File: src/rtl/cam_pkg.sv
// Shared CAM constants and opcode encoding, used by the label decoder and the encoder.
package cam_pkg;
    localparam int NUM_ENTRIES = 32;
    localparam int LABEL_W     = 5;

    typedef enum logic [1:0] {
        OP_WRITE     = 2'b00,
        OP_INVAL     = 2'b01,
        OP_INVAL_ALL = 2'b10,
        OP_NOP       = 2'b11
    } cam_op_t;
endpackage

File: src/rtl/cam_label_decoder.sv
// Two-stage label-to-word-line decoder with valid/ready flow control and a
// running occupancy bitmap of the CAM entries.
module cam_label_decoder #(
    parameter int NUM_ENTRIES = cam_pkg::NUM_ENTRIES,
    parameter int LABEL_W     = cam_pkg::LABEL_W
) (
    input  logic                   clk,
    input  logic                   reset_n,
    input  logic                   in_valid,
    output logic                   in_ready,
    input  logic [1:0]             in_op,
    input  logic [LABEL_W-1:0]     in_label,
    output logic                   wl_valid,
    input  logic                   wl_ready,
    output logic [NUM_ENTRIES-1:0] wl_en,
    output logic [1:0]             wl_op,
    output logic [NUM_ENTRIES-1:0] valid_map,
    output logic [LABEL_W:0]       used_cnt,
    output logic                   full,
    output logic                   overwrite
);
    import cam_pkg::*;

    function automatic logic [NUM_ENTRIES-1:0] decode(input logic [1:0] op,
                                                      input logic [LABEL_W-1:0] lbl);
        logic [NUM_ENTRIES-1:0] d;
        d = '0;
        case (op)
            OP_WRITE, OP_INVAL: d = NUM_ENTRIES'(1) << lbl;
            OP_INVAL_ALL:       d = '1;
            default:            d = '0;
        endcase
        return d;
    endfunction

    logic                   s1_valid;
    logic [1:0]             s1_op;
    logic [LABEL_W-1:0]     s1_label;
    logic                   s2_advance;
    logic                   in_range;
    logic [1:0]             eff_op;
    logic [NUM_ENTRIES-1:0] dec;
    logic                   bit_set;
    logic [NUM_ENTRIES-1:0] map_nxt;
    logic [LABEL_W:0]       cnt_nxt;
    logic                   ovw_nxt;

    assign s2_advance = !wl_valid || wl_ready;
    assign in_ready   = !s1_valid || s2_advance;
    assign full       = (used_cnt == (LABEL_W+1)'(NUM_ENTRIES));

    // Labels beyond the array are demoted to NOP so they never touch valid_map.
    assign in_range = ({1'b0, s1_label} < (LABEL_W+1)'(NUM_ENTRIES));
    assign eff_op   = in_range ? s1_op : OP_NOP;
    assign dec      = decode(eff_op, s1_label);
    assign bit_set  = |(valid_map & dec);

    always_comb begin
        map_nxt = valid_map;
        cnt_nxt = used_cnt;
        ovw_nxt = 1'b0;
        case (eff_op)
            OP_WRITE: begin
                map_nxt = valid_map | dec;
                if (bit_set) ovw_nxt = 1'b1;
                else         cnt_nxt = used_cnt + (LABEL_W+1)'(1);
            end
            OP_INVAL: begin
                map_nxt = valid_map & ~dec;
                if (bit_set) cnt_nxt = used_cnt - (LABEL_W+1)'(1);
            end
            OP_INVAL_ALL: begin
                map_nxt = '0;
                cnt_nxt = '0;
            end
            default: ;
        endcase
    end

    always_ff @(posedge clk or negedge reset_n) begin
        if (!reset_n) begin
            s1_valid  <= 1'b0;
            s1_op     <= 2'b00;
            s1_label  <= '0;
            wl_valid  <= 1'b0;
            wl_en     <= '0;
            wl_op     <= 2'b00;
            valid_map <= '0;
            used_cnt  <= '0;
            overwrite <= 1'b0;
        end else begin
            // S1: capture the accepted command
            if (in_ready) begin
                s1_valid <= in_valid;
                if (in_valid) begin
                    s1_op    <= in_op;
                    s1_label <= in_label;
                end
            end
            overwrite <= 1'b0;
            // S2: decoded word-line register; occupancy commits on the same edge
            if (s2_advance) begin
                wl_valid <= s1_valid;
                if (s1_valid) begin
                    wl_en     <= dec;
                    wl_op     <= eff_op;
                    valid_map <= map_nxt;
                    used_cnt  <= cnt_nxt;
                    overwrite <= ovw_nxt;
                end
            end
        end
    end
endmodule

File: config.mk
export PLATFORM = ihp-sg13g2
export DESIGN_NAME = cam_label_decoder
export DESIGN_NICKNAME = d
export VERILOG_FILES = /design/src/rtl/cam_pkg.sv /design/src/rtl/cam_label_decoder.sv
export SDC_FILE = /design/constraint.sdc
export NUM_CORES = 1
export LEC_CHECK = 0
export BUFFER_PORTS_ARGS = -buffer_cell sg13g2_buf_2
export CAP_MARGIN = 20
export CORE_MARGIN = 25
export CORE_UTILIZATION = 51
export CTS_CLUSTER_DIAMETER = 120
export CTS_CLUSTER_SIZE = 7
export DETAILED_ROUTE_END_ITERATION = 16
export PLACE_DENSITY = 0.78
export SYNTH_ARGS = -nofsm -noshare
export SYNTH_HDL_FRONTEND = slang
export SYNTH_SLANG_ARGS = --single-unit
File: constraint.sdc
create_clock -name clk -period 1.56 [get_ports clk]
set_input_delay 0.078 -clock clk [delete_from_list [all_inputs] [get_ports clk]]
set_output_delay 0.078 -clock clk [all_outputs]
set_load 0.02 [all_outputs]
File: ihp-sg13g2_excerpts/config.mk
# From ihp-sg13g2/config.mk (excerpt)
# A value set with ?= is a default, which the design's own settings replace.
export DONT_USE_CELLS += \
sg13g2_lgcp_1 \
sg13g2_sighold \
sg13g2_slgcp_1 \
sg13g2_dfrbp_2
export IO_PLACER_V ?= Metal2
export IO_PLACER_H ?= Metal3
export MIN_ROUTING_LAYER    ?= Metal2
export MAX_ROUTING_LAYER    ?= Metal5
File: ihp-sg13g2_excerpts/tech.lef
# From ihp-sg13g2/lef/sg13g2_tech.lef (excerpt)
LAYER Metal1
  TYPE ROUTING ;
  DIRECTION HORIZONTAL ;
  PITCH 0.42 ;
  WIDTH 0.16 ;
END Metal1
LAYER Metal2
  TYPE ROUTING ;
  DIRECTION VERTICAL ;
  PITCH 0.48 ;
  WIDTH 0.20 ;
END Metal2
LAYER Metal3
  TYPE ROUTING ;
  DIRECTION HORIZONTAL ;
  PITCH 0.42 ;
  WIDTH 0.20 ;
END Metal3
LAYER Metal4
  TYPE ROUTING ;
  DIRECTION VERTICAL ;
  PITCH 0.48 ;
  WIDTH 0.20 ;
END Metal4
LAYER Metal5
  TYPE ROUTING ;
  DIRECTION HORIZONTAL ;
  PITCH 0.42 ;
  WIDTH 0.20 ;
END Metal5
# From ihp-sg13g2/lef/sg13g2_stdcell.lef (excerpt)
SITE CoreSite
  CLASS CORE ;
  SIZE 0.48 BY 3.78 ;
END CoreSite
File: ihp-sg13g2_excerpts/setRC.tcl
# From ihp-sg13g2/setRC.tcl (excerpt)
# kohm/um and pF/um, for estimates until the routed wires are extracted.
set_layer_rc -layer Metal2 -resistance 2.53519E-03 -capacitance 1.69121E-04
set_layer_rc -layer Metal3 -resistance 1.54329E-03 -capacitance 1.82832E-04
set_layer_rc -layer Metal4 -resistance 6.31424E-04 -capacitance 1.66454E-04
set_layer_rc -layer Metal5 -resistance 6.84051E-04 -capacitance 8.57431E-05
set_wire_rc -signal -resistance 2.07259E-03 -capacitance 1.73072E-04
set_wire_rc -clock -resistance 2.48603E-03 -capacitance 1.44812E-04
File: ihp-sg13g2_excerpts/cells.lib
/* Parts of the Liberty data used for synthesis and timing (excerpt, values as in the source). It
   holds, for a selection of cell families, the type with the most instances after synthesis of the
   first run. It also covers part of the worst setup path after synthesis of the first run. Delay
   tables are given for some arcs of that path. Further tables are examples, with their first few
   index points only. Everything else is left out. */
/* ihp-sg13g2/lib/sg13g2_stdcell_typ_1p20V_25C.lib */
library (sg13g2_stdcell_typ_1p20V_25C) {
  delay_model : table_lookup;
  capacitive_load_unit (1,pf);
  leakage_power_unit : "1pW";
  time_unit : "1ns";
  voltage_unit : "1V";
  nom_temperature : 25;
  nom_voltage : 1.2;
  operating_conditions (sg13g2_stdcell_typ_1p20V_25C) {
    process : 1;
    temperature : 25;
    voltage : 1.2;
  }
  power_lut_template (POWER_7x7ds1) {
    variable_1 : input_transition_time;
    variable_2 : total_output_net_capacitance;
  }
  lu_table_template (TIMING_DELAY_7x7ds1) {
    variable_1 : input_net_transition;
    variable_2 : total_output_net_capacitance;
  }
  power_lut_template (passive_POWER_7x1ds1) {
    variable_1 : input_transition_time;
  }
  cell (sg13g2_a21oi_1) {
    area : 9.072;
    cell_leakage_power : 114.477;
    pin (Y) {
      direction : "output";
      function : "!((A1*A2)+B1)";
    }
    pin (A1) {
      direction : "input";
      capacitance : 0.00301392;
      rise_capacitance : 0.00298592;
      fall_capacitance : 0.00304192;
    }
    pin (A2) {
      direction : "input";
      capacitance : 0.00304949;
      rise_capacitance : 0.00309582;
      fall_capacitance : 0.00300316;
    }
    pin (B1) {
      direction : "input";
      capacitance : 0.00287829;
      rise_capacitance : 0.0029488;
      fall_capacitance : 0.00280779;
    }
  }
  cell (sg13g2_and3_1) {
    area : 12.7008;
    pin (X) {
      direction : "output";
      function : "(A*B*C)";
      timing () {
        related_pin : "B";
        timing_sense : positive_unate;
        timing_type : combinational;
        cell_fall (TIMING_DELAY_7x7ds1) {
          index_1 ("0.0186, 0.0966, 0.174, 0.3294, 0.6408, 1.263, 2.5074");
          index_2 ("0.001, 0.0234, 0.039, 0.0648, 0.108, 0.18, 0.3");
          values ( \
            "0.0656577, 0.1233, 0.158554, 0.216025, 0.312122, 0.472035, 0.738394", \
            "0.102498, 0.161188, 0.196473, 0.254147, 0.350312, 0.510173, 0.776378", \
            "0.126763, 0.187159, 0.222501, 0.280332, 0.376346, 0.536444, 0.802641", \
            "0.161503, 0.22569, 0.261164, 0.319097, 0.415339, 0.575236, 0.841622", \
            "0.20901, 0.28044, 0.316142, 0.374215, 0.47055, 0.62985, 0.896479", \
            "0.266823, 0.351106, 0.388785, 0.446504, 0.542639, 0.702145, 0.968107", \
            "0.333945, 0.437544, 0.479415, 0.539161, 0.636429, 0.795597, 1.06211" \
          );
        }
      }
    }
    pin (A) {
      direction : "input";
      capacitance : 0.00253572;
      rise_capacitance : 0.0025286;
      fall_capacitance : 0.00254283;
    }
    pin (B) {
      direction : "input";
      capacitance : 0.00251441;
      rise_capacitance : 0.00255653;
      fall_capacitance : 0.00247229;
    }
    pin (C) {
      direction : "input";
      capacitance : 0.00252248;
      rise_capacitance : 0.00257661;
      fall_capacitance : 0.00246835;
    }
  }
  cell (sg13g2_dfrbpq_1) {
    area : 48.9888;
    cell_leakage_power : 510.516;
    pin (Q) {
      direction : "output";
      function : "IQ";
    }
    pin (CLK) {
      direction : "input";
      capacitance : 0.00276968;
      rise_capacitance : 0.00296935;
      fall_capacitance : 0.00253673;
      internal_power () {
        rise_power (passive_POWER_7x1ds1) {
          index_1 ("0.0186, 0.0966");
          values ( \
            "0.0110468, 0.0106605" \
          );
        }
      }
    }
    pin (D) {
      direction : "input";
      capacitance : 0.00141962;
      rise_capacitance : 0.00140953;
      fall_capacitance : 0.00142972;
    }
    pin (RESET_B) {
      direction : "input";
      capacitance : 0.00508666;
      rise_capacitance : 0.00509659;
      fall_capacitance : 0.00507838;
    }
    ff (IQ,IQN) {
      clear : "RESET_B'";
      clocked_on : "CLK";
      next_state : "D";
    }
  }
  cell (sg13g2_mux2_1) {
    area : 18.144;
    cell_leakage_power : 246.339;
    pin (X) {
      direction : "output";
      function : "(!S*A0)+(S*A1)";
      internal_power () {
        related_pin : "S";
        rise_power (POWER_7x7ds1) {
          index_1 ("0.0186, 0.0966");
          index_2 ("0.001, 0.0234");
          values ( \
            "0.00907677, 0.00945737", \
            "0.00898543, 0.00934673" \
          );
        }
      }
    }
    pin (A0) {
      direction : "input";
      capacitance : 0.00278055;
      rise_capacitance : 0.00282301;
      fall_capacitance : 0.00273808;
    }
    pin (A1) {
      direction : "input";
      capacitance : 0.00288461;
      rise_capacitance : 0.0029269;
      fall_capacitance : 0.00284232;
    }
    pin (S) {
      direction : "input";
      capacitance : 0.00505031;
      rise_capacitance : 0.00509659;
      fall_capacitance : 0.00500403;
    }
  }
  cell (sg13g2_o21ai_1) {
    area : 9.072;
    pin (Y) {
      direction : "output";
      function : "!((A1+A2)*B1)";
      timing () {
        related_pin : "A2";
        timing_sense : negative_unate;
        timing_type : combinational;
        cell_fall (TIMING_DELAY_7x7ds1) {
          index_1 ("0.0186, 0.0966, 0.174, 0.3294, 0.6408, 1.263, 2.5074");
          index_2 ("0.001, 0.0234, 0.039, 0.0648, 0.108, 0.18, 0.3");
          values ( \
            "0.0393224, 0.133673, 0.19786, 0.304057, 0.481726, 0.777599, 1.27088", \
            "0.0625656, 0.168741, 0.233757, 0.340186, 0.518086, 0.81456, 1.30742", \
            "0.0752713, 0.197652, 0.26575, 0.373535, 0.551716, 0.848064, 1.34173", \
            "0.0903018, 0.244209, 0.320506, 0.435625, 0.617644, 0.914489, 1.40805", \
            "0.105905, 0.314431, 0.408094, 0.540585, 0.739224, 1.04678, 1.54334", \
            "0.119384, 0.412472, 0.536391, 0.703169, 0.938571, 1.28172, 1.80436", \
            "0.127418, 0.532428, 0.707497, 0.935265, 1.23622, 1.65535, 2.25106" \
          );
        }
      }
    }
    pin (A1) {
      direction : "input";
      capacitance : 0.00337155;
      rise_capacitance : 0.00346418;
      fall_capacitance : 0.00327892;
    }
    pin (A2) {
      direction : "input";
      capacitance : 0.0033406;
      rise_capacitance : 0.00352754;
      fall_capacitance : 0.00315366;
    }
    pin (B1) {
      direction : "input";
      capacitance : 0.00320963;
      rise_capacitance : 0.00329962;
      fall_capacitance : 0.00311964;
    }
  }
  cell (sg13g2_or4_2) {
    area : 16.3296;
    pin (X) {
      direction : "output";
      function : "(A+B+C+D)";
      timing () {
        related_pin : "A";
        timing_sense : positive_unate;
        timing_type : combinational;
        cell_fall (TIMING_DELAY_7x7ds1) {
          index_1 ("0.0186, 0.0966, 0.174, 0.3294, 0.6408, 1.263, 2.5074");
          index_2 ("0.001, 0.0468, 0.078, 0.1296, 0.216, 0.36, 0.6");
          values ( \
            "0.231704, 0.337034, 0.381946, 0.44824, 0.549246, 0.711606, 0.978363", \
            "0.257882, 0.363022, 0.408834, 0.474358, 0.575963, 0.738048, 1.00524", \
            "0.277402, 0.382876, 0.428377, 0.494364, 0.595534, 0.757655, 1.02502", \
            "0.308257, 0.41523, 0.461024, 0.527052, 0.628654, 0.791036, 1.05802", \
            "0.353279, 0.464788, 0.511382, 0.578725, 0.681198, 0.844107, 1.11099", \
            "0.411252, 0.531537, 0.581411, 0.650754, 0.754526, 0.918402, 1.1859", \
            "0.483529, 0.621917, 0.676119, 0.751509, 0.859972, 1.0252, 1.2936" \
          );
        }
      }
    }
    pin (A) {
      direction : "input";
      capacitance : 0.00256792;
      rise_capacitance : 0.0025786;
      fall_capacitance : 0.00255723;
    }
    pin (B) {
      direction : "input";
      capacitance : 0.00249513;
      rise_capacitance : 0.00252724;
      fall_capacitance : 0.00246302;
    }
    pin (C) {
      direction : "input";
      capacitance : 0.0024635;
      rise_capacitance : 0.00251222;
      fall_capacitance : 0.00241478;
    }
    pin (D) {
      direction : "input";
      capacitance : 0.00237806;
      rise_capacitance : 0.00248319;
      fall_capacitance : 0.00227294;
    }
  }
}
Word-level counts from Yosys, hierarchy flattened
Cells that the tools add are included.
W data, S select, Z words.
- bits in registers: 82
- input port bits: 11
- output and inout bits: 76
- word-level logic and storage cells: 42
- add/subtract/negate cells: 2
- equality and inequality tests: 5
- shift-type cells: 1
- multiplexer cells: 9
- bitwise operators: 4
- reductions and logical operators: 12
- operators by type and width (cell ; count):
    $pmux W32 S3 ; 1
    $and A32 B32 Y32 ; 2
    $pmux W32 S2 ; 1
    $not A32 Y32 ; 1
    $or A32 B32 Y32 ; 1
    $reduce_or A32 Y1 ; 1
    $shl A1 B5 Y32 const A ; 1
    $pmux W6 S3 ; 1
    $mux W6 ; 2
    $add A6 B1 Y6 const B ; 1
    $eq A6 B6 Y1 const B ; 1
    $sub A6 B1 Y6 const B ; 1
    $reduce_and A5 Y1 ; 1
    $mux W1 ; 4
    $ne A2 B2 Y1 const B ; 2
    $reduce_and A2 Y1 ; 2
    $reduce_and A3 Y1 ; 1
    $reduce_bool A3 Y1 ; 1
    $eq A2 B1 Y1 const B ; 1
    $eq A2 B2 Y1 const B ; 1
    $logic_not A1 Y1 ; 2
    $logic_not A2 Y1 ; 1
    $logic_or A1 B1 Y1 ; 2
    $reduce_or A2 Y1 ; 1

Logic depth before layout (Yosys ltp)
Gate-level depths: netlist of the first run.
- depth in word-level cells: 9
- depth in mapped cells: 11
- mapped depth without buffers: 8

Least setup slack after synthesis of the first run
OpenSTA, ideal clock, no wires.
- path kind: reg2reg
- from: register s1_label[0]
- to: register used_cnt[2]
- setup time: 0.123 ns
- data arrival time: 1.409 ns
- data required time: 1.437 ns
- path slack: 0.028 ns
- cell stages (with the launch flop): 11
- path buffers: 2
- clock period less this slack: 1.532 ns
- cell sequence: dfrbpq_1 buf_16 mux2_1 a22oi_1 o21ai_1 or4_1 or4_2 and3_1 buf_4 a221oi_1 o21ai_1
- longest elaborated chain between the ends: 6
- elaborated cells between the ends (all ways): 7
- classes of those cells: 2 x eq/ne; 1 x shift; 1 x mux; 1 x bitwise; 2 x reduce/logical
- RTL lines (what ; line ; RTL):
    start: declaration ; cam_label_decoder.sv:38 ; logic [LABEL_W-1:0] s1_label;
    start signal: assignment ; cam_label_decoder.sv:97 ; s1_label <= in_label;
    $shl A1 B5 Y32 * ; cam_label_decoder.sv:29 ; OP_WRITE, OP_INVAL: d = NUM_ENTRIES'(1) << lbl;
    $pmux W32 S2 * ; cam_label_decoder.sv:28 ; case (op)
    $and A32 B32 Y32 * ; cam_label_decoder.sv:56 ; assign bit_set = |(valid_map & dec);
    $reduce_or A32 Y1 * ; cam_label_decoder.sv:56 ;
    $ne A2 B2 Y1 (no source line) ; -- ;
    $reduce_and A5 Y1 (no source line) * ; -- ;
    end signal: assignment ; cam_label_decoder.sv:108 ; used_cnt <= cnt_nxt;
    end: declaration ; cam_label_decoder.sv:18 ; output logic [LABEL_W:0] used_cnt,
Every way passes the cells marked *; elsewhere a longest branch is shown, timed or not.
A chain may end at the register's enable or synchronous reset.

Worst setup path after layout of the first run
- from: register s1_label[0]
- to: register used_cnt[5]
The elaborated chain is that of the path after synthesis.

Use of the excerpt's cells after synthesis of the first run
- instances and area (library cell ; count ; total area (µm²)):
    dfrbpq_1 ; 82 ; 4017.1
    a21oi_1 ; 73 ; 662.3
    mux2_1 ; 48 ; 870.9
    o21ai_1 ; 48 ; 435.5
    or4_2 ; 1 ; 16.3
    and3_1 ; 1 ; 12.7
    other types (29) ; 213 ; 2091.7
    total ; 466 ; 8106.4

Worst setup path after synthesis of the first run, arc by arc
OpenSTA, ideal clock, no wires.
- path kind: reg2reg
- clock arrival at the launching flip-flop: 0.0000 ns
- arc by arc (library cell ; arc ; transitions ; input transition (ns) ; fanout ; load capacitance (pF) ; cell delay (ns) ; arrival at the output (ns)):
    dfrbpq_1 ; CLK -> Q ; rise -> rise ; 0.0000 ; 2 ; 0.0224 ; 0.2096 ; 0.2096
    buf_16 ; A -> X ; rise -> rise ; 0.0994 ; 10 ; 0.0379 ; 0.1019 ; 0.3116
    mux2_1 ; S -> X ; rise -> fall ; 0.0270 ; 1 ; 0.0030 ; 0.1482 ; 0.4598
    a22oi_1 ; A2 -> Y ; fall -> rise ; 0.0370 ; 1 ; 0.0035 ; 0.0830 ; 0.5428
    o21ai_1 ; A1 -> Y ; rise -> fall ; 0.0729 ; 1 ; 0.0023 ; 0.0708 ; 0.6136
    or4_1 ; D -> X ; fall -> fall ; 0.0395 ; 1 ; 0.0026 ; 0.1537 ; 0.7673
    or4_2 ; A -> X ; fall -> fall ; 0.0407 ; 3 ; 0.0140 ; 0.2689 ; 1.0362
    and3_1 ; B -> X ; fall -> fall ; 0.0706 ; 1 ; 0.0036 ; 0.0968 ; 1.1330
    buf_4 ; A -> X ; fall -> fall ; 0.0254 ; 5 ; 0.0149 ; 0.0754 ; 1.2084
    a221oi_1 ; A1 -> Y ; fall -> rise ; 0.0268 ; 1 ; 0.0035 ; 0.1324 ; 1.3408
    o21ai_1 ; A2 -> Y ; rise -> fall ; 0.1150 ; 1 ; 0.0014 ; 0.0677 ; 1.4085
- data arrival time: 1.4085 ns
- data required time: 1.4368 ns
- path slack: 0.0283 ns

==> impl_metrics.py, run 1 <==
metrics = {
    "cells_and_area": {
        "postLayoutCellArea_um2": 10200,
        "synthToLayoutAreaGrowth_pct": 25.4,
        "drive_above_1_share_pct": 21.2,
        "post-route-util_pct": 67.1,
        "fin_nets": 683,
        "fillers": 755,
        "diodes": 0,
    },
    "cts": {
        "h-tree-depth": 4,
        "cts_tree": "done",
        "cts_inserted_buffers": 17,
        "root_buffer": "buf_4",
        "cts_buffer_depth": 2,
        "cts.clk_slew.worst_paths_ps": 40,
        "cts.sinks": 82,
        "clock_latency_ps": 340,
    },
    "synthesis": {
        "synth_common_cells": "dfrbpq_1 (82), a21oi_1 (73), mux2_1 (48), o21ai_1 (48), nand2_1 (35)",
        "synth_fp_nets": 477,
        "synth_area_leaders": "dfrbpq_1 (50%), mux2_1 (11%), a21oi_1 (8.2%)",
        "synth_area_per_cell_um2": 17.4,
        "synthCells": 466,
        "synth_top_area_share_pct": 49.6,
        "ys_types": 35,
        "yosysMostFrequentCell": "dfrbpq_1",
        "synthFlopType": "dfrbpq_1",
        "synth_comb_area_leader": "simple AND/OR/NAND/NOR gates",
        "yosys.area_share.xor_xnor_pct": 0,
        "yosysSeqAreaShare_pct": 49.6,
        "ys_ff_latch": 82,
        "synth_compound_area_share_pct": 15.7,
        "yosys.area.top_type": "dfrbpq_1",
        "synth-simple-area-share_pct": 17.0,
        "muxShareOfSynthArea_pct": 10.7,
        "ys_warn_count": 1,
        "synth_area_um2": 8110,
    },
    "floorplanning": {
        "fp.coreArea_um2": 15200,
        "row_count": 32,
        "start_util_pct": 53.5,
        "tapCellCount": 0,
        "die_x_um": 176,
        "die-area_um2": 31000,
        "ioPinCount": 87,
        "die_y_um": 176,
    },
    "timing": {
        "drv_fanout": 1,
        "finClkSkew_ps": 7.45,
        "finalSetupTns_ps": -371,
        "post-route-period-util_pct": 106,
        "hold_viol": 0,
        "min_period_ps": 1660,
        "slew_headroom_pct": 82.9,
        "hold_ws_ps": 288,
        "setup_viol": 6,
        "fmax_mhz": 602,
        "rsz0062_at_grt": "yes",
        "worstMarginPinSlew_ps": 429,
        "fin_ws_ps": -100,
        "slew_violations": 0,
    },
    "detailed_routing": {
        "drt_pre_antenna_iters": 4,
        "drtIter0Drc": 435,
        "post_drt_via_cell_ratio": 6.77,
        "ant_nets": 0,
        "dr_wl_metal4_um": 1600,
        "metal3_length_um": 9520,
        "wl_per_cell_um": 31.0,
        "wl_metal2_um": 9910,
        "drc": 0,
        "wl_um": 21200,
        "vias": 4631,
    },
    "pwr": {
        "power_w": 0.00756,
        "clockPowerShare_pct": 18.3,
        "combPwrFrac_pct": 31.0,
        "switchingPower_w": 0.00222,
        "cellLeakagePower_nw": 378,
        "switching_share_pct": 29.4,
        "p_per_area_nw_per_um2": 744,
        "seqPwrFrac_pct": 50.7,
        "ir_worst_vdd_v": 0.0175,
        "power.internal_w": 0.00534,
    },
    "placement": {
        "io_buffers": 86,
        "post-dp-hpwl_um": 17000,
        "dpl-instance-area_um2": 9410,
        "routabilityCongestion": 0.520,
    },
    "grt": {
        "grt_pass1_vias": 4637,
        "grt_usage_pct": 9.30,
        "grt_pass1_wl_um": 32500,
        "overflow": 0,
        "grt_max_degree": 17,
        "grt_antenna_before_repair": 0,
    },
    "worst_setup_path": {
        "worstPathRequired_ps": 1760,
        "cp-start-kind": "register",
        "worstRegToRegCells": 9,
        "ff2ff_setup_slack_ps": -100,
        "critPathCaptureType": "register",
        "crit_fanout": 6,
        "critPathKind": "register to register",
        "cp.arrival_ps": 1860,
    },
    "job": {
        "cap_violations": 0,
    },
    "min_path": {
        "hold_path_class": "register to register",
        "worstHoldPathCells": 2,
    },
    "run_status": {
        "violations": "max-fanout violations, negative setup slack",
        "status": "finished, violations left",
    },
}
==> final timing paths <==
path / start / to
max in group asynchronous: reset_n / wl_en[0]$_DFFE_PN0P_
worst min register to register: wl_op[1]$_DFFE_PN0P_ / wl_op[1]$_DFFE_PN0P_
worst max-delay path: s1_label[0]$_DFFE_PN0P_ / used_cnt[5]$_DFFE_PN0P_
min in group asynchronous: reset_n / valid_map[21]$_DFFE_PN0P_
worst max register to register: s1_label[0]$_DFFE_PN0P_ / used_cnt[5]$_DFFE_PN0P_
worst min-delay path: wl_op[1]$_DFFE_PN0P_ / wl_op[1]$_DFFE_PN0P_
==> sequential cells by signal (all words and copies together), names as in the netlist <==
signal and flops:
used_cnt 6, wl_en 32, overwrite 1, valid_map 32, s1_valid 1, s1_label 5
s1_op 2, wl_valid 1, wl_op 2
==> critical path, cell delays in order, from the launching register on <==
cell and delay [ps]:
dfrbpq_2 240, mux2_1 180, a22oi_1 110, o21ai_1 80, or4_1 170, or4_2 300, buf_2 110, nor2_2 100
a221oi_1 110, o21ai_1 120
==> through the flow <==
stage / instances / worst slack (ps)
after detailed placement: 640 / -67.3
after global routing: 684 / -163
after CTS: 684 / -45.0
after global placement: 640 / -5.13
final: 684 / -100
after floorplan: 466 / 28.3
==> cell type report <==
cell class / instances / area, µm² / area share [%]
Clock buffer: 17 / 392 / 3.86
Clock inverter: 14 / 76.2 / 0.750
Inverter: 15 / 94.3 / 0.928
Multi-Input combinational cell: 334 / 3580 / 35.2
Sequential cell: 82 / 4030 / 39.6
Timing Repair Buffer: 222 / 2000 / 19.6
==> cells by family after synthesis <==
kind of cell           count (synthesis)
AOI/OAI and AO/OA                    136
muxes                                 48
DFF                                   82
buffers and inverters                 50
and+or+nand+nor                      150
==> power groups by stage <==
stage / logic, W / registers, W / clock network [W]
final: 0.00234 / 0.00384 / 0.00138
after detailed placement: 0.00226 / 0.00385 / 0
after floorplan: 0.00108 / 0.00407 / 0
after global routing: 0.00255 / 0.00388 / 0.00149
after global placement: 0.00219 / 0.00382 / 0
after CTS: 0.00234 / 0.00383 / 0.00140
==> repair_timing <==
action / CTS / global route
hold buffers: 11 / 0
pin swaps: 2 / 12
endpoints found under the setup margin: 6 / 44
setup buffers: 2 / 1
endpoints found under the hold margin: 10 / 0
gates resized for setup: 11 / 10
==> layer usage <==
layer   global-route usage (%)  up-vias  part of all wire (%)
Metal5                   0.250        -                  0.90
Metal4                   0.662       13                   7.5
Metal3                    14.5      287                    45
Metal2                    22.7     2170                    47
Metal1                       -     2161                     -
==> placed cells by master, fill, tap and decap left out, drive strengths merged <==
master	instances
or2	3
nor4	13
buf	228
dfrbpq	82
a21o	4
nand3b	4
a221oi	2
dlygate4sd3	11
nor2b	8
nand2	36
mux2	48
or4	3
nor2	24
and4	3
inv	29
or3	1
nand3	9
and3	1
nand2b	9
nor3	17
a22oi	9
a21oi	73
nand4	8
o21ai	48
and2	11
(Power assumes the default switching activity.)
==> run 2: changes to the inputs <==
--- a/config.mk
+++ b/config.mk
@@ -5,12 +5,12 @@
 export SDC_FILE = /design/constraint.sdc
 export NUM_CORES = 1
 export LEC_CHECK = 0
+export ABC_AREA = 1
 export BUFFER_PORTS_ARGS = -buffer_cell sg13g2_buf_2
 export CAP_MARGIN = 20
 export CORE_MARGIN = 25
 export CORE_UTILIZATION = 51
 export CTS_CLUSTER_DIAMETER = 120
-export CTS_CLUSTER_SIZE = 7
 export DETAILED_ROUTE_END_ITERATION = 16
 export PLACE_DENSITY = 0.78
 export SYNTH_ARGS = -nofsm -noshare
==> impl_metrics.py, run 2 <==
metrics = {
    "synthesis": {
        "yosysSeqAreaShare_pct": 50.9,
        "yosys.area.top_type": "dfrbpq_1",
        "synth_area_um2": 7900,
        "synth_top_area_share_pct": 50.9,
        "ys_warn_count": 1,
        "synthCells": 477,
        "synth_area_per_cell_um2": 16.6,
        "synth_area_leaders": "dfrbpq_1 (51%), a21oi_1 (8.5%), mux2_1 (7.8%)",
        "yosysMostFrequentCell": "dfrbpq_1",
        "synth_comb_area_leader": "simple AND/OR/NAND/NOR gates",
        "muxShareOfSynthArea_pct": 7.81,
        "yosys.area_share.xor_xnor_pct": 0.368,
        "synth_fp_nets": 488,
        "synthFlopType": "dfrbpq_1",
        "ys_types": 25,
        "ys_ff_latch": 82,
        "synth-simple-area-share_pct": 24.5,
        "synth_common_cells": "dfrbpq_1 (82), a21oi_1 (74), nand2_1 (73)",
        "synth_compound_area_share_pct": 8.62,
    },
    "cells_and_area": {
        "post-route-util_pct": 65.9,
        "drive_above_1_share_pct": 33.4,
        "reg_top3": "valid_map x32, wl_en x32, used_cnt x6",
        "mostFrequentLayoutCell": "buf_2",
        "synthToLayoutAreaGrowth_pct": 25.0,
        "diodes": 0,
        "fin_cells": 677,
        "fin_nets": 676,
        "layout_common_cells": "buf_2 (101), dfrbpq_1 (76), a21oi_1 (74), buf_1 (72), nand2_2 (66)",
        "fillers": 742,
    },
    "worst_setup_path": {
        "critPathMaxStageDelay_ps": 210,
        "cp.arrival_ps": 1740,
        "critical-path-slowest-cell": "dfrbpq_2",
        "path_common_cell": "nand2_2",
        "worst-path-buf-inv": 2,
        "critPathKind": "register to register",
        "crit_fanout": 6,
        "cp-start-kind": "register",
        "critPathCaptureType": "register",
        "critical-path-top-delay-family": "simple AND/OR/NAND/NOR gates",
        "worstPathRequired_ps": 1780,
        "path_cells": "buf_1 > nand3_1 > nor2_2 > nand2_1 > nand2_1 > nand2_1 > nand2_1 > nor2_2 > nand2_2 > nor2_2 > nand2_2 > nand2_2 > nand3_1 > buf_4 > nand2_2 > nand2_2",
    },
    "placement": {
        "routabilityCongestion": 0.516,
        "dpl.cell_count": 609,
        "post-dp-hpwl_um": 13700,
        "io_buffers": 86,
    },
    "detailed_routing": {
        "post_drt_via_cell_ratio": 5.78,
        "drtIter0Drc": 285,
        "ant_nets": 0,
        "drt_pre_antenna_iters": 4,
        "drc": 0,
        "vias": 3914,
        "dr_wl_metal4_um": 600,
        "wl_metal2_um": 9520,
        "wl_per_cell_um": 26.2,
        "wl_um": 17800,
        "metal3_length_um": 7640,
    },
    "pwr": {
        "ir_worst_vdd_v": 0.0212,
        "switchingPower_w": 0.00198,
        "seqPwrFrac_pct": 53.1,
        "clockPowerShare_pct": 19.2,
        "power.internal_w": 0.00519,
        "switching_share_pct": 27.6,
        "combPwrFrac_pct": 27.7,
        "cellLeakagePower_nw": 391,
        "power_w": 0.00717,
        "p_per_area_nw_per_um2": 727,
    },
    "floorplanning": {
        "tapCellCount": 0,
        "start_util_pct": 52.7,
        "die-area_um2": 30400,
        "row_count": 32,
        "ioPinCount": 87,
        "die_x_um": 174,
        "fp.coreArea_um2": 15000,
        "die_y_um": 174,
    },
    "cts": {
        "cts_tree": "done",
        "cts_inserted_buffers": 17,
        "cts.sinks": 82,
        "cts.clk_slew.worst_paths_ps": 40,
        "h-tree-depth": 4,
        "root_buffer": "buf_4",
        "clock_latency_ps": 340,
        "cts_buffer_depth": 2,
    },
    "timing": {
        "finalSetupTns_ps": 0,
        "post-route-period-util_pct": 97.3,
        "drv_fanout": 1,
        "hold_ws_ps": 44.7,
        "hold_viol": 0,
        "finClkSkew_ps": 7.80,
        "slew_violations": 0,
        "min_period_ps": 1520,
        "fmax_mhz": 659,
        "worstMarginPinSlew_ps": 236,
        "slew_headroom_pct": 90.6,
        "setup_viol": 0,
    },
    "grt": {
        "overflow": 0,
        "grt_antenna_before_repair": 0,
        "grt_max_degree": 17,
        "grt_pass1_wl_um": 26600,
        "grt_pass1_vias": 3924,
        "grt_usage_pct": 7.65,
    },
    "job": {
        "cap_violations": 0,
    },
    "min_path": {
        "hold_path_class": "input port to register",
    },
    "run_status": {
        "violations": "max-fanout violations",
        "status": "finished, violations left",
    },
}
## run 2: what timing repair did
action / in CTS / in global routing
resized for setup: 1 / 30
endpoints found under the setup margin: 6 / 7
hold buffers: 9 / 0
hold endpoints to repair: 11 / 0
setup buffers: 2 / 26
pin swaps: 2 / 15
## run 2: through the flow
| step | instance area, µm² | setup WS (ps) |
|---|---|---|
| after detailed placement | 8930 | -136 |
| after global routing | 9870 | -71.0 |
| after CTS | 9570 | 3.13 |
| final | 9870 | 42.7 |
| after floorplan | 7900 | 233 |
| after global placement | 8930 | -39.3 |
## run 2: path summary, 6_finish.rpt
path / cells past startpoint / endpoint / startpoint / slack [ps]
max: 16 / used_cnt[0]$_DFFE_PN0P_ / s1_label[0]$_DFFE_PN0P_ / 40
min: 3 / s1_valid$_DFFE_PN0P_ / in_valid / 40
max reg2reg: 16 / used_cnt[0]$_DFFE_PN0P_ / s1_label[0]$_DFFE_PN0P_ / 40
min reg2reg: 2 / wl_op[1]$_DFFE_PN0P_ / wl_op[1]$_DFFE_PN0P_ / 290
max in group asynchronous: 4 / valid_map[26]$_DFFE_PN0P_ / reset_n / 730
min in group asynchronous: 2 / wl_en[0]$_DFFE_PN0P_ / reset_n / 320
## run 2: cell families (layout without fill, tap and decap cells)
logic type / after synthesis / in the layout
simple gates: 214 / 214
flops: 82 / 82
compound gates: 75 / 75
buf+inv: 70 / 270
mux: 34 / 34
xor+xnor: 2 / 2
## run 2: tightest hold or removal path: stages
cell and delay [ps]:
buf_2 60, nand2_1 120, nand2_1 90
## run 2: final cells by class
type	instances	area [µm²]	share of cell area, %
sequential	82	4030	40.8
multi-input combinational	325	3310	33.6
timing repair buffer	190	1760	17.8
inverter	49	303	3.07
clock inverter	14	76.2	0.772
clock buffer	17	392	3.97
## run 2: layer usage
layer / up-vias / GRT usage [%] / part of all wire (%)
Metal1: 2004 / - / -
Metal2: 1809 / 19.6 / 54
Metal3: 101 / 11.7 / 43
Metal4: 0 / 0.189 / 3.4
Metal5: - / 0 / 0
## run 2: power groups by stage
| stage | Clock, W | Combinational [W] | Sequential [W] |
|---|---|---|---|
| after detailed placement | 0 | 0.00190 | 0.00383 |
| final | 0.00138 | 0.00198 | 0.00381 |
| after global routing | 0.00148 | 0.00216 | 0.00386 |
| after floorplan | 0 | 0.000931 | 0.00404 |
| after CTS | 0.00139 | 0.00193 | 0.00381 |
| after global placement | 0 | 0.00186 | 0.00382 |
==> run 3: changes to the inputs <==
==> constraint.sdc (replaced) <==
create_clock -name clk -period 1.56 [get_ports clk]
set_input_delay 0.312 -clock clk [delete_from_list [all_inputs] [get_ports clk]]
set_output_delay 0.312 -clock clk [all_outputs]
set_load 0.02 [all_outputs]
==> impl_metrics.py, run 3 (synthesis gave the netlist of run 2 again) <==
metrics = {
    "run_status": {
        "status": "finished, violations left",
        "violations": "max-fanout violations",
    },
    "floorplanning": {
        "tapCellCount": 0,
        "start_util_pct": 52.7,
        "die_x_um": 174,
        "die-area_um2": 30400,
        "ioPinCount": 87,
        "die_y_um": 174,
        "row_count": 32,
        "fp.coreArea_um2": 15000,
    },
    "cells_and_area": {
        "reg_top3": "valid_map x32, wl_en x32, used_cnt x6",
        "drive_above_1_share_pct": 35.1,
        "fillers": 764,
        "post-route-util_pct": 63.1,
        "layout_common_cells": "buf_2 (104), dfrbpq_1 (76), a21oi_1 (74), nand2_1 (64), nand2_2 (62)",
        "fin_nets": 638,
        "synthToLayoutAreaGrowth_pct": 19.7,
        "postLayoutCellArea_um2": 9450,
        "diodes": 0,
        "mostFrequentLayoutCell": "buf_2",
    },
    "pwr": {
        "ir_worst_vdd_v": 0.0107,
        "power_w": 0.00706,
        "cellLeakagePower_nw": 409,
        "p_per_area_nw_per_um2": 746,
    },
    "worst_setup_path": {
        "crit_fanout": 6,
        "ff2ff_setup_slack_ps": 100,
        "worstPathRequired_ps": 1780,
        "critPathMaxStageDelay_ps": 220,
        "path_cells": "nor2_2 > buf_2 > nand3_1 > nand2_2 > nand2_2 > nand2_2 > nor2_2 > nand2_2 > nor2_2 > nand2_2 > nand2_2 > nand3_1 > buf_4 > nand2_2 > nand2_2",
        "cp.arrival_ps": 1680,
        "cp-start-kind": "register",
        "critPathCaptureType": "register",
        "critical-path-slowest-cell": "dfrbpq_2",
        "path_common_cell": "nand2_2",
        "critPathKind": "register to register",
    },
    "timing": {
        "hold_ws_ps": 155,
        "fmax_mhz": 683,
        "min_period_ps": 1460,
        "finClkSkew_ps": 3.46,
        "drv_fanout": 1,
        "worstMarginPinSlew_ps": 247,
        "slew_violations": 0,
        "slew_headroom_pct": 90.2,
        "setup_viol": 0,
        "post-route-period-util_pct": 93.8,
        "finalSetupTns_ps": 0,
        "hold_viol": 0,
    },
    "detailed_routing": {
        "wl_per_cell_um": 26.3,
        "post_drt_via_cell_ratio": 5.96,
        "drc": 0,
        "ant_nets": 0,
        "wl_um": 16800,
        "drtIter0Drc": 275,
        "drt_pre_antenna_iters": 4,
        "vias": 3809,
    },
    "grt": {
        "grt_usage_pct": 7.49,
        "overflow": 0,
        "grt_antenna_before_repair": 0,
        "grt_pass1_wl_um": 26200,
        "grt_pass1_vias": 3820,
        "grt_max_degree": 17,
    },
    "cts": {
        "cts_tree": "done",
        "cts_buffer_depth": 2,
        "h-tree-depth": 4,
        "cts.clk_slew.worst_paths_ps": 40,
        "cts.sinks": 82,
        "cts_inserted_buffers": 17,
        "root_buffer": "buf_4",
        "clock_latency_ps": 330,
    },
    "min_path": {
        "hold_path_class": "input port to register",
    },
    "placement": {
        "post-dp-hpwl_um": 13600,
        "io_buffers": 86,
        "dpl-instance-area_um2": 8850,
        "routabilityCongestion": 0.522,
    },
    "job": {
        "cap_violations": 0,
    },
}
run 3: path summary, 6_finish.rpt:
kind	startpoint	to	depth (start not counted)
worst max-delay path	s1_op[1]$_DFFE_PN0P_	used_cnt[0]$_DFFE_PN0P_	15
worst min register to register	wl_op[0]$_DFFE_PN0P_	wl_op[0]$_DFFE_PN0P_	2
max in group asynchronous	reset_n	used_cnt[5]$_DFFE_PN0P_	3
worst min-delay path	in_label[0]	s1_label[0]$_DFFE_PN0P_	3
min in group asynchronous	reset_n	valid_map[0]$_DFFE_PN0P_	1
worst max register to register	s1_op[1]$_DFFE_PN0P_	used_cnt[0]$_DFFE_PN0P_	15
run 3: metal layers:
| metal | track usage (%) | share of wire [%] | wire, µm | up-vias |
|---|---|---|---|---|
| Metal5 | 0 | 0.13 | 22 | - |
| Metal4 | 0.102 | 4.4 | 737 | 2 |
| Metal3 | 11.5 | 43 | 7320 | 116 |
| Metal2 | 19.2 | 52 | 8750 | 1755 |
| Metal1 | - | - | - | 1936 |
run 3: worst max-delay path, delay by kind of cell (launching register included):
kind | cells | cell delay [ps]
DFF | 1 | 220
and+or+nand+nor | 13 | 860
buffers and inverters | 2 | 280
run 3: power by group:
part / internal [W] / switching [W]
logic: 0.000784 / 0.00110
clock network: 0.000800 / 0.000559
registers: 0.00355 / 0.000258
run 3: layout make-up:
class / instances / area [µm²] / share of cell area [%]
clock buffers: 17 / 392 / 4.15
multi-input cells: 325 / 3300 / 34.9
inverters: 49 / 303 / 3.20
repair buffers: 152 / 1360 / 14.4
clock inverters: 14 / 76.2 / 0.806
flip-flops and latches: 82 / 4030 / 42.6
run 3: repair_timing:
action	in CTS	in global routing
setup buffers	0	8
resized for setup	0	25
setup endpoints to repair	0	7
endpoints found under the hold margin	0	0
hold buffers	0	0
run 3: metrics by stage:
| stage | setup slack [ps] | std cells |
|---|---|---|
| floorplan | 233 | 477 |
| global placement | 73.9 | 599 |
| detailed placement | 21.0 | 600 |
| CTS | 14.5 | 631 |
| global route | -16.1 | 639 |
| finish | 96.0 | 639 |
